--- src/rtl/sstl_tx_sequencer.sv ---
// Serialises parallel words MSB-first onto a tri-state pad, framing each burst
// with LEAD low cycles before and TRAIL low cycles after; the pad is released in IDLE.
module sstl_tx_sequencer #(
    parameter int WIDTH = 8,
    parameter int LEAD  = 2,
    parameter int TRAIL = 1
) (
    input  logic             CLK,
    input  logic             RST,
    input  logic [WIDTH-1:0] DIN,
    input  logic             DVALID,
    output logic             DREADY,
    output logic             O,
    output logic             T,
    output logic             BUSY
);

    localparam int            CW         = $clog2(WIDTH);
    localparam logic [CW-1:0] LAST_BIT   = CW'(WIDTH - 1);
    localparam logic [3:0]    LEAD_LOAD  = 4'((LEAD  > 0) ? LEAD  - 1 : 0);
    localparam logic [3:0]    TRAIL_LOAD = 4'((TRAIL > 0) ? TRAIL - 1 : 0);

    typedef enum logic [1:0] {S_IDLE, S_LEAD, S_DATA, S_TRAIL} state_t;

    state_t           state, state_n;
    logic [3:0]       phase_cnt, phase_cnt_n;
    logic [CW-1:0]    bit_cnt, bit_cnt_n;
    logic [WIDTH-1:0] shreg, shreg_n;
    logic             hs;

    // Gating with RST keeps a handshake from ever landing on a reset edge.
    assign DREADY = !RST && ((state == S_IDLE) || ((state == S_DATA) && (bit_cnt == LAST_BIT)));
    assign BUSY   = (state != S_IDLE);
    assign hs     = DVALID && DREADY;

    always_comb begin
        // NOTE: every variable gets a default before the case, so no path leaves one unassigned and no latch is inferred.
        state_n     = state;
        phase_cnt_n = phase_cnt;
        bit_cnt_n   = bit_cnt;
        shreg_n     = shreg;
        case (state)
            S_IDLE: begin
                if (hs) begin
                    shreg_n   = DIN;
                    bit_cnt_n = '0;
                    if (LEAD > 0) begin
                        state_n     = S_LEAD;
                        phase_cnt_n = LEAD_LOAD;
                    end else begin
                        state_n = S_DATA;
                    end
                end
            end
            S_LEAD: begin
                if (phase_cnt == 4'd0) state_n = S_DATA;
                else                   phase_cnt_n = phase_cnt - 4'd1;
            end
            S_DATA: begin
                if (bit_cnt == LAST_BIT) begin
                    if (hs) begin
                        // Back-to-back word: reload with no gap, lead or trail.
                        shreg_n   = DIN;
                        bit_cnt_n = '0;
                    end else if (TRAIL > 0) begin
                        state_n     = S_TRAIL;
                        phase_cnt_n = TRAIL_LOAD;
                    end else begin
                        state_n = S_IDLE;
                    end
                end else begin
                    bit_cnt_n = bit_cnt + CW'(1);
                    shreg_n   = {shreg[WIDTH-2:0], 1'b0};
                end
            end
            S_TRAIL: begin
                if (phase_cnt == 4'd0) state_n = S_IDLE;
                else                   phase_cnt_n = phase_cnt - 4'd1;
            end
            default: state_n = S_IDLE;
        endcase
    end

    // O and T are registered from next-state values so they line up with the state they describe.
    always_ff @(posedge CLK) begin
        // NOTE: sequential state uses non-blocking assignments so every flop samples pre-edge values.
        if (RST) begin
            state     <= S_IDLE;
            phase_cnt <= '0;
            bit_cnt   <= '0;
            shreg     <= '0;
            T         <= 1'b1;
            O         <= 1'b0;
        end else begin
            state     <= state_n;
            phase_cnt <= phase_cnt_n;
            bit_cnt   <= bit_cnt_n;
            shreg     <= shreg_n;
            T         <= (state_n == S_IDLE);
            O         <= (state_n == S_DATA) && shreg_n[WIDTH-1];
        end
    end

endmodule

--- config.mk ---
export PLATFORM = asap7
export DESIGN_NAME = sstl_tx_sequencer
export DESIGN_NICKNAME = d
export VERILOG_FILES = /design/src/rtl/sstl_tx_sequencer.sv
export SDC_FILE = /design/constraint.sdc
export NUM_CORES = 1
export LEC_CHECK = 0
export BUFFER_PORTS_ARGS = -buffer_cell BUFx2_ASAP7_75t_R
export CAP_MARGIN = 20
export CORE_ASPECT_RATIO = 1.75
export CORE_MARGIN = 0.5
export CORE_UTILIZATION = 50
export CORNER = BC
export CTS_CLUSTER_SIZE = 30
export DETAILED_ROUTE_END_ITERATION = 10
export PLACE_DENSITY = 0.72
export SKIP_LAST_GASP = 1
export SLEW_MARGIN = 20
export SYNTH_ARGS = -nofsm -noshare
export SYNTH_HDL_FRONTEND = slang
export SYNTH_SLANG_ARGS = --single-unit
--- constraint.sdc ---
# times in ps, capacitances in fF
create_clock -name CLK -period 284 [get_ports CLK]
set_input_delay 56.8 -clock CLK [delete_from_list [all_inputs] [get_ports CLK]]
set_output_delay 56.8 -clock CLK [all_outputs]
set_load 1 [all_outputs]
==> flow_summary.html <==
<table>
<tr><th>Metric</th><th>Value</th></tr>
<tr><th colspan="2">STA</th></tr>
<tr><td>Final hold vios</td><td>0</td></tr>
<tr><td>Clk_skew</td><td>2.23 ps</td></tr>
<tr><td>Endpoints failing setup</td><td>0</td></tr>
<tr><td>Highest clock rate</td><td>4250 MHz</td></tr>
<tr><td>Total count of max-transition violations in the final report</td><td>0</td></tr>
<tr><td>Worst slew pin tran</td><td>79.6 ps</td></tr>
<tr><td>Unrepaired setup endpoints after global routing</td><td>false</td></tr>
<tr><td>Slew headroom</td><td>0.751</td></tr>
<tr><td>Fin crit share</td><td>0.828</td></tr>
<tr><td>Post-layout min period</td><td>235 ps</td></tr>
<tr><td>Setup Total Neg Slack</td><td>0 ps</td></tr>
<tr><th colspan="2">Global routing</th></tr>
<tr><td>Overall global routing resource usage</td><td>0.0910</td></tr>
<tr><td>Grt peak-use layer</td><td>M3</td></tr>
<tr><td>Fraction of M2 tracks used by global routing</td><td>0.164</td></tr>
<tr><td>M3 track demand over resource</td><td>0.217</td></tr>
<tr><td>M4 track demand over resource in global routing</td><td>0.0104</td></tr>
<tr><td>Maximum number of pins on one net before global-route repair</td><td>23</td></tr>
<tr><td>Vias in the first global route</td><td>1,251</td></tr>
<tr><td>Wire length of the first global-routing pass</td><td>524 um</td></tr>
<tr><td>Grt ovf</td><td>0</td></tr>
<tr><th colspan="2">Synthesis</th></tr>
<tr><td>Primary flip-flop cell chosen by synthesis mapping</td><td>DFFHQNx1_ASAP7_75t_R</td></tr>
<tr><td>Cell area after synthesis</td><td>16.7 sq um</td></tr>
<tr><td>Fraction of synthesis flops using an asynchronous set or reset pin</td><td>0</td></tr>
<tr><td>Top cells by area, synth</td><td>DFFHQNx1_ASAP7_75t_R (33%), OA21x2_ASAP7_75t_R (7.9%), AO21x1_ASAP7_75t_R (7.3%), INVx1_ASAP7_75t_R (5.2%), AOI21x1_ASAP7_75t_R (4.9%)</td></tr>
<tr><td>Most numerous cell types in the synthesized netlist</td><td>INVx1_ASAP7_75t_R (20), DFFHQNx1_ASAP7_75t_R (19), AO21x1_ASAP7_75t_R (14)</td></tr>
<tr><td>Average instance area after synthesis</td><td>0.123 sq um</td></tr>
<tr><td>Most numerous cell in the Yosys netlist</td><td>INVx1_ASAP7_75t_R</td></tr>
<tr><td>Fraction of post-synthesis cell area in the top cell type by area</td><td>0.331</td></tr>
<tr><td>Largest area contributor in the netlist</td><td>DFFHQNx1_ASAP7_75t_R</td></tr>
<tr><td>Post-synth cell types</td><td>30</td></tr>
<tr><td>Seq cells post-synth</td><td>19</td></tr>
<tr><td>Share of the yosys chip area belonging to registers</td><td>0.331</td></tr>
<tr><td>Total number of yosys warnings</td><td>1</td></tr>
<tr><td>Count of mapped cells out of synthesis</td><td>136</td></tr>
<tr><td>Synthesized net count</td><td>147</td></tr>
<tr><th colspan="2">Floorplanning</th></tr>
<tr><td>Number of placed I/O pins</td><td>15</td></tr>
<tr><td>Full die area</td><td>46.5 sq um</td></tr>
<tr><td>Initial cell density of the core</td><td>0.513</td></tr>
<tr><td>Horiz. Die Dim</td><td>5.37 um</td></tr>
<tr><td>Vertical extent of the die</td><td>8.65 um</td></tr>
<tr><td>Core area</td><td>32.7 sq um</td></tr>
<tr><td>Std-Cell Rows</td><td>28</td></tr>
<tr><th colspan="2">Drt</th></tr>
<tr><td>Number of antenna-violating nets in the routed design</td><td>0</td></tr>
<tr><td>DRC errors left</td><td>0</td></tr>
<tr><td>Average wire per cell in the routed design</td><td>1.59 um</td></tr>
<tr><td>Total routed wirelength</td><td>323 um</td></tr>
<tr><td>Routed vias/inst</td><td>6.07</td></tr>
<tr><td>Pre-Repair DR Iteration Count</td><td>3</td></tr>
<tr><td>Detailed-route via count</td><td>1,233</td></tr>
<tr><td>DRC violation total after the first TritonRoute iteration</td><td>16</td></tr>
<tr><th colspan="2">Job</th></tr>
<tr><td>Max cap viols</td><td>0</td></tr>
<tr><th colspan="2">Worst setup path</th></tr>
<tr><td>Crit-path slowest cell</td><td>DFFHQNx1_ASAP7_75t_R</td></tr>
<tr><td>Sequence of cells on the critical path</td><td>NOR3x1 &gt; OA21x2 &gt; AND2x2 &gt; BUFx2</td></tr>
<tr><td>Arrival time worst endpoint</td><td>178 ps</td></tr>
<tr><td>Sort of element at the start of the critical path</td><td>flop</td></tr>
<tr><td>Maximum net fanout on the critical path</td><td>6</td></tr>
<tr><td>Category of the most critical setup path</td><td>flop to output port</td></tr>
<tr><td>Cell type group with the largest total delay on the critical path</td><td>flip-flops</td></tr>
<tr><td>Endpoint required time on the critical path</td><td>227 ps</td></tr>
<tr><td>Slowest stage delay, CP</td><td>57 ps</td></tr>
<tr><td>CP bufs+invs</td><td>1</td></tr>
<tr><td>Endpoint type of the worst setup path</td><td>output port</td></tr>
<tr><th colspan="2">Clock network</th></tr>
<tr><td>Number of hold buffers added after cts</td><td>0</td></tr>
<tr><td>CTS tree</td><td>built</td></tr>
<tr><td>Buffer type at the clock tree root</td><td>BUFx2_ASAP7_75t_R</td></tr>
<tr><td>Max Buffers Root-to-Sink</td><td>2</td></tr>
<tr><td>Post-CTS repair timing setup buffer count</td><td>0</td></tr>
<tr><td>Post-CTS resize count</td><td>0</td></tr>
<tr><td>Number of clock sinks</td><td>19</td></tr>
<tr><td>Clock edge transition at the registers on the reported setup and hold paths</td><td>24 ps</td></tr>
<tr><td>H-tree levels</td><td>1</td></tr>
<tr><td>Clk Latency, worst-skew pair</td><td>34 ps</td></tr>
<tr><td>Clock buffer count from CTS</td><td>3</td></tr>
<tr><th colspan="2">Finish</th></tr>
<tr><td>Final non-filler cell area</td><td>19.1 sq um</td></tr>
<tr><td>Fraction of layout instances using a drive strength above 1</td><td>0.367</td></tr>
<tr><td>Net total in the final layout</td><td>159</td></tr>
<tr><td>Count of filler cells inserted in the layout</td><td>199</td></tr>
<tr><td>Layout Area Growth over Synthesis</td><td>14.2%</td></tr>
<tr><td>Antenna diode instance count</td><td>0</td></tr>
<tr><th colspan="2">Power</th></tr>
<tr><td>Power density cells</td><td>16,000 nW/um^2</td></tr>
<tr><td>Leakage power summed over all cells</td><td>10.4 nW</td></tr>
<tr><td>Worst vdd rail ir drop</td><td>4.13 mV</td></tr>
<tr><th colspan="2">Place</th></tr>
<tr><td>Area after DPL</td><td>18.8 sq um</td></tr>
<tr><td>Routability Congestion</td><td>0.503</td></tr>
<tr><td>Port buffer count</td><td>14</td></tr>
<tr><td>Detailed-placement wirelength estimate</td><td>239 um</td></tr>
<tr><th colspan="2">Status</th></tr>
<tr><td>Outcome</td><td>complete, no violations</td></tr>
<tr><th colspan="2">Min path</th></tr>
<tr><td>Tightest Hold Check Type</td><td>primary input to flop</td></tr>
</table>
-- worst min-delay path, delay by kind of cell --
family / cells / cell delay [ps]
compound gates: 1 / 13
simple gates: 1 / 11
buf+inv: 1 / 11
-- area by class of cell --
type / count / area, sq um / area share
clock buffers: 4 / 0.292 / 0.0153
multi-input cells: 88 / 9.58 / 0.501
inverters: 20 / 0.875 / 0.0458
repair buffers: 16 / 1.20 / 0.0625
flip-flops and latches: 19 / 5.54 / 0.290
well taps: 56 / 1.63 / 0.0854
-- worst paths after layout --
kind                 from      endpoint  slack (ps)  cells past startpoint
max            bit_cnt[0]        DREADY          49                      4
min                DIN[0]      shreg[0]          44                      3
max reg2reg      state[1]  phase_cnt[2]          94                      4
min reg2reg  phase_cnt[1]  phase_cnt[1]          47                      1
-- cells in the final DEF, fill, tap and decap left out, types with 2 or more instances in the layout --
master / Yosys / layout
BUFx2_ASAP7_75t_R: 7 / 18
AND2x2_ASAP7_75t_R: 5 / 5
OA33x2_ASAP7_75t_R: 5 / 5
NAND2x1_ASAP7_75t_R: 5 / 5
INVx1_ASAP7_75t_R: 20 / 20
AO32x1_ASAP7_75t_R: 3 / 3
BUFx3_ASAP7_75t_R: 1 / 2
NOR2x1_ASAP7_75t_R: 3 / 3
OR3x1_ASAP7_75t_R: 5 / 5
OA211x2_ASAP7_75t_R: 2 / 2
NOR3x1_ASAP7_75t_R: 2 / 2
AND3x1_ASAP7_75t_R: 8 / 8
AOI21x1_ASAP7_75t_R: 7 / 7
OA31x2_ASAP7_75t_R: 2 / 2
AND4x1_ASAP7_75t_R: 2 / 2
AO21x1_ASAP7_75t_R: 14 / 14
OA21x2_ASAP7_75t_R: 13 / 13
DFFHQNx1_ASAP7_75t_R: 19 / 19
OR2x2_ASAP7_75t_R: 2 / 2
-- power breakdown --
part,switching [mW],internal (mW),leakage [nW]
Sequential,0.0147,0.124,3.07
Clock,0.0320,0.0189,0.174
Combinational,0.0569,0.0598,7.12
Total,0.104,0.202,10.4
-- state kept, by name, indices dropped and copies added, names as in the netlist --
signal and count:
T 1, state 2, shreg 8, O 1, bit_cnt 3, phase_cnt 4
-- metrics by stage --
step / cells / worst slack [ps] / hold WS, ps / total power [mW] / utilization
2_1_floorplan: 136 / 113 / 43.8 / 0.244 / -
3_3_place_gp: 199 / 83.6 / 46.6 / 0.258 / 0.576
3_5_place_dp: 199 / 83.2 / 46.8 / 0.259 / 0.576
4_1_cts: 203 / 49.3 / 43.6 / 0.306 / 0.585
5_1_grt: 203 / 43.1 / 43.3 / 0.314 / 0.585
6_report: 203 / 48.9 / 43.6 / 0.306 / 0.585
-- logic make-up (layout without fill, tap and decap cells) --
kind of cell,count (synthesis),after routing,share of synthesized area
buffers and inverters,29,40,0.0967
AOI/OAI and AO/OA,52,52,0.365
DFF,19,19,0.331
and+or+nand+nor,35,35,0.198
xor gates and xnor gates,1,1,0.00958
-- routing by layer --
layer	vias up	routed length, um
M1	509	-
M2	665	104
M3	47	195
M4	12	13
M5	0	10
M6	0	0
M7	-	0
Note: power is estimated with default switching activity, not from simulation.
